File: src/rtl/rv32i_bus_pkg.sv
// rv32i_bus_pkg
// Shared definitions for the two-master memory arbiter: FSM state encoding,
// master identifiers and the legal read-latency range of the memory.
// No ports (package).
package rv32i_bus_pkg;

  // Arbiter FSM state encoding
  typedef logic [1:0] arb_state_t;
  localparam arb_state_t ST_IDLE      = 2'd0;
  localparam arb_state_t ST_WRITE     = 2'd1;
  localparam arb_state_t ST_READ_WAIT = 2'd2;
  localparam arb_state_t ST_READ_DONE = 2'd3;

  // Master identifiers, also used as the round-robin "last granted" value
  localparam logic MASTER_CPU = 1'b0;
  localparam logic MASTER_AUX = 1'b1;

  // Read latency range supported by the 3-bit wait counter
  localparam int RD_LAT_MIN = 1;
  localparam int RD_LAT_MAX = 7;
  localparam int CNT_W      = 3;

endpackage

File: src/rtl/rv32i_mem_arbiter_rr_pick2.sv
// rr_pick2
// Combinational two-way round-robin selector.
// Ports:
//   req   [1:0] in  request vector, bit N = master N
//   last        in  master granted most recently
//   valid       out at least one request present
//   sel         out selected master (meaningful only when valid)
module rr_pick2 (
  input  logic [1:0] req,
  input  logic       last,
  output logic       valid,
  output logic       sel
);

  always_comb begin
    valid = |req;
    // On a tie the master that did not win last time goes next
    if (req == 2'b11) begin
      sel = ~last;
    end else begin
      sel = req[1];
    end
  end

endmodule

File: src/rtl/rv32i_mem_arbiter.sv
// rv32i_mem_arbiter
// Shares one synchronous single-port memory between the CPU bus (master 0)
// and an auxiliary master (master 1). One transaction at a time, round-robin
// on contention, all outputs registered.
// States:
//   IDLE      | sample requests, launch the selected transaction
//   WRITE     | write strobe cycle
//   READ_WAIT | read strobe issued, counting down the memory latency
//   READ_DONE | read data returned to the owning master (rvalid pulse)
// Ports:
//   clk, reset                 clock, async active-high reset
//   mN_req/wr/addr/wdata/wmask master N request and qualifiers
//   mN_gnt                     one-cycle accept pulse (same cycle as strobe)
//   mN_rdata/mN_rvalid         read data return
//   mem_addr/data_out/wr_mask  registered memory controls, held between strobes
//   mem_rd/mem_wr              one-cycle memory strobes
//   mem_data_in                memory read data
module rv32i_mem_arbiter
  import rv32i_bus_pkg::*;
#(
  parameter int ADDR_W     = 32,
  parameter int DATA_W     = 32,
  parameter int RD_LATENCY = 1
) (
  input  logic                clk,
  input  logic                reset,
  input  logic                m0_req,
  input  logic                m0_wr,
  input  logic [ADDR_W-1:0]   m0_addr,
  input  logic [DATA_W-1:0]   m0_wdata,
  input  logic [DATA_W/8-1:0] m0_wmask,
  output logic                m0_gnt,
  output logic [DATA_W-1:0]   m0_rdata,
  output logic                m0_rvalid,
  input  logic                m1_req,
  input  logic                m1_wr,
  input  logic [ADDR_W-1:0]   m1_addr,
  input  logic [DATA_W-1:0]   m1_wdata,
  input  logic [DATA_W/8-1:0] m1_wmask,
  output logic                m1_gnt,
  output logic [DATA_W-1:0]   m1_rdata,
  output logic                m1_rvalid,
  output logic [ADDR_W-1:0]   mem_addr,
  output logic [DATA_W-1:0]   mem_data_out,
  output logic [DATA_W/8-1:0] mem_wr_mask,
  output logic                mem_rd,
  output logic                mem_wr,
  input  logic [DATA_W-1:0]   mem_data_in
);

  localparam int MASK_W = DATA_W / 8;
  localparam logic [CNT_W-1:0] RD_LAT_LD = CNT_W'(RD_LATENCY);

  if (RD_LATENCY < RD_LAT_MIN || RD_LATENCY > RD_LAT_MAX) begin : g_bad_rd_latency
    $error("rv32i_mem_arbiter: RD_LATENCY must be in 1..7");
  end

  arb_state_t        state_q, state_d;
  logic [CNT_W-1:0]  cnt_q, cnt_d;
  logic              last_gnt_q, last_gnt_d;
  logic              owner_q, owner_d;
  logic [ADDR_W-1:0] mem_addr_q, mem_addr_d;
  logic [DATA_W-1:0] mem_data_out_q, mem_data_out_d;
  logic [MASK_W-1:0] mem_wr_mask_q, mem_wr_mask_d;
  logic              mem_rd_q, mem_rd_d;
  logic              mem_wr_q, mem_wr_d;
  logic [1:0]        gnt_q, gnt_d;
  logic [1:0]        rvalid_q, rvalid_d;
  logic [DATA_W-1:0] rdata0_q, rdata0_d;
  logic [DATA_W-1:0] rdata1_q, rdata1_d;

  logic pick_valid;
  logic pick_sel;
  logic sel_wr;

  rr_pick2 u_rr_pick2 (
    .req   ({m1_req, m0_req}),
    .last  (last_gnt_q),
    .valid (pick_valid),
    .sel   (pick_sel)
  );

  assign sel_wr = pick_sel ? m1_wr : m0_wr;

  always_comb begin
    state_d        = state_q;
    cnt_d          = cnt_q;
    last_gnt_d     = last_gnt_q;
    owner_d        = owner_q;
    mem_addr_d     = mem_addr_q;
    mem_data_out_d = mem_data_out_q;
    mem_wr_mask_d  = mem_wr_mask_q;
    mem_rd_d       = 1'b0;
    mem_wr_d       = 1'b0;
    gnt_d          = 2'b00;
    rvalid_d       = 2'b00;
    rdata0_d       = rdata0_q;
    rdata1_d       = rdata1_q;

    case (state_q)
      ST_IDLE: begin
        if (pick_valid) begin
          owner_d        = pick_sel;
          last_gnt_d     = pick_sel;
          gnt_d          = pick_sel ? 2'b10 : 2'b01;
          mem_addr_d     = pick_sel ? m1_addr  : m0_addr;
          mem_data_out_d = pick_sel ? m1_wdata : m0_wdata;
          mem_wr_mask_d  = pick_sel ? m1_wmask : m0_wmask;
          if (sel_wr) begin
            mem_wr_d = 1'b1;
            state_d  = ST_WRITE;
          end else begin
            mem_rd_d = 1'b1;
            cnt_d    = RD_LAT_LD;
            state_d  = ST_READ_WAIT;
          end
        end
      end
      ST_WRITE: begin
        state_d = ST_IDLE;
      end
      ST_READ_WAIT: begin
        // Counter hits zero in the cycle the memory presents its data
        if (cnt_q == '0) begin
          if (owner_q == MASTER_AUX) begin
            rdata1_d = mem_data_in;
            rvalid_d = 2'b10;
          end else begin
            rdata0_d = mem_data_in;
            rvalid_d = 2'b01;
          end
          state_d = ST_READ_DONE;
        end else begin
          cnt_d = cnt_q - 1'b1;
        end
      end
      ST_READ_DONE: begin
        state_d = ST_IDLE;
      end
      default: begin
        state_d = ST_IDLE;
      end
    endcase
  end

  always_ff @(posedge clk or posedge reset) begin
    if (reset) begin
      state_q        <= ST_IDLE;
      cnt_q          <= '0;
      last_gnt_q     <= MASTER_AUX;
      owner_q        <= MASTER_CPU;
      mem_addr_q     <= '0;
      mem_data_out_q <= '0;
      mem_wr_mask_q  <= '0;
      mem_rd_q       <= 1'b0;
      mem_wr_q       <= 1'b0;
      gnt_q          <= 2'b00;
      rvalid_q       <= 2'b00;
      rdata0_q       <= '0;
      rdata1_q       <= '0;
    end else begin
      state_q        <= state_d;
      cnt_q          <= cnt_d;
      last_gnt_q     <= last_gnt_d;
      owner_q        <= owner_d;
      mem_addr_q     <= mem_addr_d;
      mem_data_out_q <= mem_data_out_d;
      mem_wr_mask_q  <= mem_wr_mask_d;
      mem_rd_q       <= mem_rd_d;
      mem_wr_q       <= mem_wr_d;
      gnt_q          <= gnt_d;
      rvalid_q       <= rvalid_d;
      rdata0_q       <= rdata0_d;
      rdata1_q       <= rdata1_d;
    end
  end

  assign m0_gnt       = gnt_q[0];
  assign m1_gnt       = gnt_q[1];
  assign m0_rvalid    = rvalid_q[0];
  assign m1_rvalid    = rvalid_q[1];
  assign m0_rdata     = rdata0_q;
  assign m1_rdata     = rdata1_q;
  assign mem_addr     = mem_addr_q;
  assign mem_data_out = mem_data_out_q;
  assign mem_wr_mask  = mem_wr_mask_q;
  assign mem_rd       = mem_rd_q;
  assign mem_wr       = mem_wr_q;

endmodule

File: config.mk
export PLATFORM = ihp-sg13g2
export DESIGN_NAME = rv32i_mem_arbiter
export DESIGN_NICKNAME = d
export VERILOG_FILES = /design/src/rtl/rv32i_bus_pkg.sv /design/src/rtl/rv32i_mem_arbiter_rr_pick2.sv /design/src/rtl/rv32i_mem_arbiter.sv
export SDC_FILE = /design/constraint.sdc
export NUM_CORES = 1
export LEC_CHECK = 0
export BUFFER_PORTS_ARGS = -buffer_cell sg13g2_buf_2
export CAP_MARGIN = 40
export CORE_ASPECT_RATIO = 1.2
export CORE_UTILIZATION = 49
export DETAILED_ROUTE_END_ITERATION = 8
export GPL_ROUTABILITY_DRIVEN = 0
export PLACE_DENSITY = 0.83
export RECOVER_POWER = 25
export SETUP_SLACK_MARGIN = 0.4
export SLEW_MARGIN = 20
export SYNTH_ARGS = -nofsm -noshare
export SYNTH_HDL_FRONTEND = slang
export SYNTH_HIERARCHICAL = 1
export SYNTH_SLANG_ARGS = --single-unit
File: constraint.sdc
create_clock -name clk -period 3.8 [get_ports clk]
set_input_delay 0.38 -clock clk [delete_from_list [all_inputs] [get_ports clk]]
set_output_delay 0.38 -clock clk [all_outputs]
set_load 0.05 [all_outputs]
==> run_results.csv <==
group,metric,value,unit
drt,wl_metal2,14500,um
sta,slew_headroom,83.8,%
drt,drtAntennaViolNets,0,
status,failed_checks,"fanout limit",
global_routing,grt_usage,10.0,%
synthesis,ys_seq_area_share,61.3,%
global_routing,metal2_usage,24.9,%
critical_path,start_kind,"flip-flop",
drt,num_vias,5328,
synthesis,synth_area,11600,sq um
finish,multi_input_area,3830,sq um
cts,cts_setup_buffers,0,
power_and_ir_drop,p_comb_share,34.9,%
die,well_tap_count,0,
critical_path,crit_type,"reg2reg",
cts,htree_levels,5,
die,ios,312,
finish,fill_cells,1077,
drt,firstDrtPassIters,4,
drt,wl,27200,um
drt,wl_per_cell,27.9,um
cts,clockBufferDepth,3,
global_routing,grt_most_used_layer,"Metal2",
cts,clock_sinks,145,
cts,cts_tree,"built",
sta,skew,0.00521,ns
sta,holdWs,0.219,ns
critical_path,cpPeakStageDelay,0.26,ns
finish,area_growth,37.2,%
synthesis,yosys.area.top_type,"dfrbpq_1",
critical_path,critical_path_required,4.04,ns
die,start_util,49.9,%
critical_path,crit_path_end_kind,"flip-flop",
sta,drv_slew,0,
placement,dp_hpwl,21700,um
global_routing,grt_max_degree,17,
status,outcome,"finished with violations",
finish,layout.nets,1135,
cts,worstSkewPairLatency,0.36,ns
placement,port-buffer-count,311,
synthesis,synth_common_cells,"145 x dfrbpq_1, 139 x a21oi_1, 72 x nor2_1",
critical_path,crit_arrival,1.99,ns
synthesis,yosysUniqueCellTypes,21,
die,die_y,203,um
finish,final_cells,974,
sta,tns,0,ns
critical_path,slowest_stage,"and3_1",
critical_path,crit_top_cell,"buf_1",
placement,dp.cells,910,
sta,final.period_utilization,46.1,%
sta,setup_viol,0,
cts,clkSlewWorstSetupHoldPaths,0.03,ns
cts,cts_resized,0,
sta,fmax,0.571,GHz
synthesis,yosys-top-cells-area,"dfrbpq_1 61%, a21oi_1 11%, mux2_1 10%",
critical_path,critPathMaxFanout,8,
synthesis,syn-num-nets,737,
power_and_ir_drop,clkPwrFrac,22.9,%
global_routing,antenna_found_initial,0,
synthesis,synth.avg_cell_area,20.6,sq um
die,core_area,23200,sq um
global_routing,grt_pass1_wl,40500,um
cts,hold_buffers,0,
drt,drc,0,
drt,first_iter_violations,215,
global_routing,grtUsagemetal3,16.2,%
synthesis,yosysTopAreaCellShare,61.3,%
finish,finalInstanceArea,15900,sq um
power_and_ir_drop,ir_drop,4.13,mV
sta,finalCriticalPeriod,1.75,ns
finish,antenna_cells,0,
drt,drt-vias-per-instance,5.47,
power_and_ir_drop,powerDensity,496,nW/um^2
power_and_ir_drop,switching_share,33.9,%
job,drv_cap,0,
global_routing,grt-ovfl-total,0,
finish,drive_gt1_share,34.9,%
cts,cts_root_buffer,"buf_8",
power_and_ir_drop,p_int,5.22,mW
synthesis,synth_warnings,4,
synthesis,ys.flop_type,"dfrbpq_1",
die,die_area,35700,sq um
sta,drv_fanout,1,
placement,placed_cell_area,14400,sq um
power_and_ir_drop,power,7.89,mW
die,fp.dieW,175,um
finish,register_area,7100,sq um
critical_path,crit_chain,"nand2b_2, nor3_1, and3_1, buf_1, buf_1, buf_1, mux2_1",
power_and_ir_drop,p_switching,2.67,mW
cts,numCtsBuffers,49,
die,rows,44,
global_routing,grt_use_metal4,0,%
hold_path,holdCritPathClass,"in2reg",
synthesis,syn_inst,563,
sta,worst_slew_pin_slew,0.406,ns
power_and_ir_drop,seqPwrFrac,42.2,%
sta,rsz0062_at_grt,"no",
power_and_ir_drop,p_leak,589,nW
sta,finalHoldViolCount,0,
drt,metal3_length,12500,um
synthesis,ys_ff_latch,145,
synthesis,yosysMostFrequentCell,"dfrbpq_1",
drt,metal4_length,231,um
global_routing,grt_pass1_vias,5604,
state kept, by name, summed over array words and instances, names as in the netlist:
signal        flops
mem_wr            1
state_q           2
mem_addr         32
gnt_q             2
mem_wr_mask       4
rvalid_q          2
mem_rd            1
m1_rdata         32
cnt_q             3
last_gnt_q        1
mem_data_out     32
owner_q           1
m0_rdata         32
cell usage in the layout, fill, tap and decap left out, drive strengths merged:
cell type,Yosys,final
buf,41,437
dfrbpq,145,145
a21oi,139,139
nor2,72,72
nor2b,71,71
mux2,66,66
inv,8,23
and2,5,5
o21ai,4,4
nor3,3,3
or2,3,3
a22oi,2,2
nand2,2,2
nand2b,1,1
and3,1,1
per-stage QoR:
stage                     setup WS [ns]  util [%]
after floorplan                   0.739         -
after global placement             1.97      61.8
after detailed placement           1.93      61.8
after CTS                          2.11      68.7
after global routing               1.90      68.4
final                              2.05      68.4
power by group through the flow:
stage / clock, mW / combinational, mW / sequential [mW]
floorplan: 0 / 0.896 / 4.46
global placement: 0 / 2.74 / 3.32
detailed placement: 0 / 2.79 / 3.34
CTS: 1.82 / 2.80 / 3.34
global route: 1.90 / 2.93 / 3.38
finish: 1.80 / 2.76 / 3.33
layer usage:
layer,up-vias,share of wire [%]
Metal1,2834,-
Metal2,2442,53
Metal3,52,46
Metal4,0,0.85
Metal5,-,0
worst max-delay path, delay by kind of cell, from the launching register on:
kind | cells | cell delay (ns)
simple gates | 3 | 0.53
flops | 1 | 0.25
mux | 1 | 0.20
buf+inv | 3 | 0.66
worst paths after layout:
| check | end | cells past startpoint | slack (ns) | from |
|---|---|---|---|---|
| setup / recovery | m1_rdata[23]$_DFFE_PP0P_ | 7 | 2.05 | state_q[1]$_DFFE_PP0P_ |
| hold / removal | m1_rdata[28]$_DFFE_PP0P_ | 2 | 0.22 | mem_data_in[28] |
| setup reg to reg | m1_rdata[23]$_DFFE_PP0P_ | 7 | 2.05 | state_q[1]$_DFFE_PP0P_ |
| hold reg to reg | state_q[0]$_DFFE_PP0P_ | 1 | 0.27 | state_q[0]$_DFFE_PP0P_ |
| max in group asynchronous | mem_addr[14]$_DFFE_PP0P_ | 6 | 2.46 | reset |
| min in group asynchronous | mem_wr_mask[1]$_DFFE_PP0P_ | 2 | 0.37 | reset |
layout make-up:
type                    instances  share of cell area (%)
multi-input cells             369                    24.1
inverters                       8                   0.274
repair buffers                388                    21.0
flip-flops and latches        145                    44.7
clock buffers                  49                    9.46
clock inverters                15                   0.513
cells by family after synthesis:
logic type,after synthesis,share of synthesized area [%]
AND/OR/NAND/NOR,158,11.4
AO/OA/AOI/OAI,145,11.4
flip-flops,145,61.3
multiplexers,66,10.3
buffers and inverters,49,5.59
(Power assumes the default switching activity.)
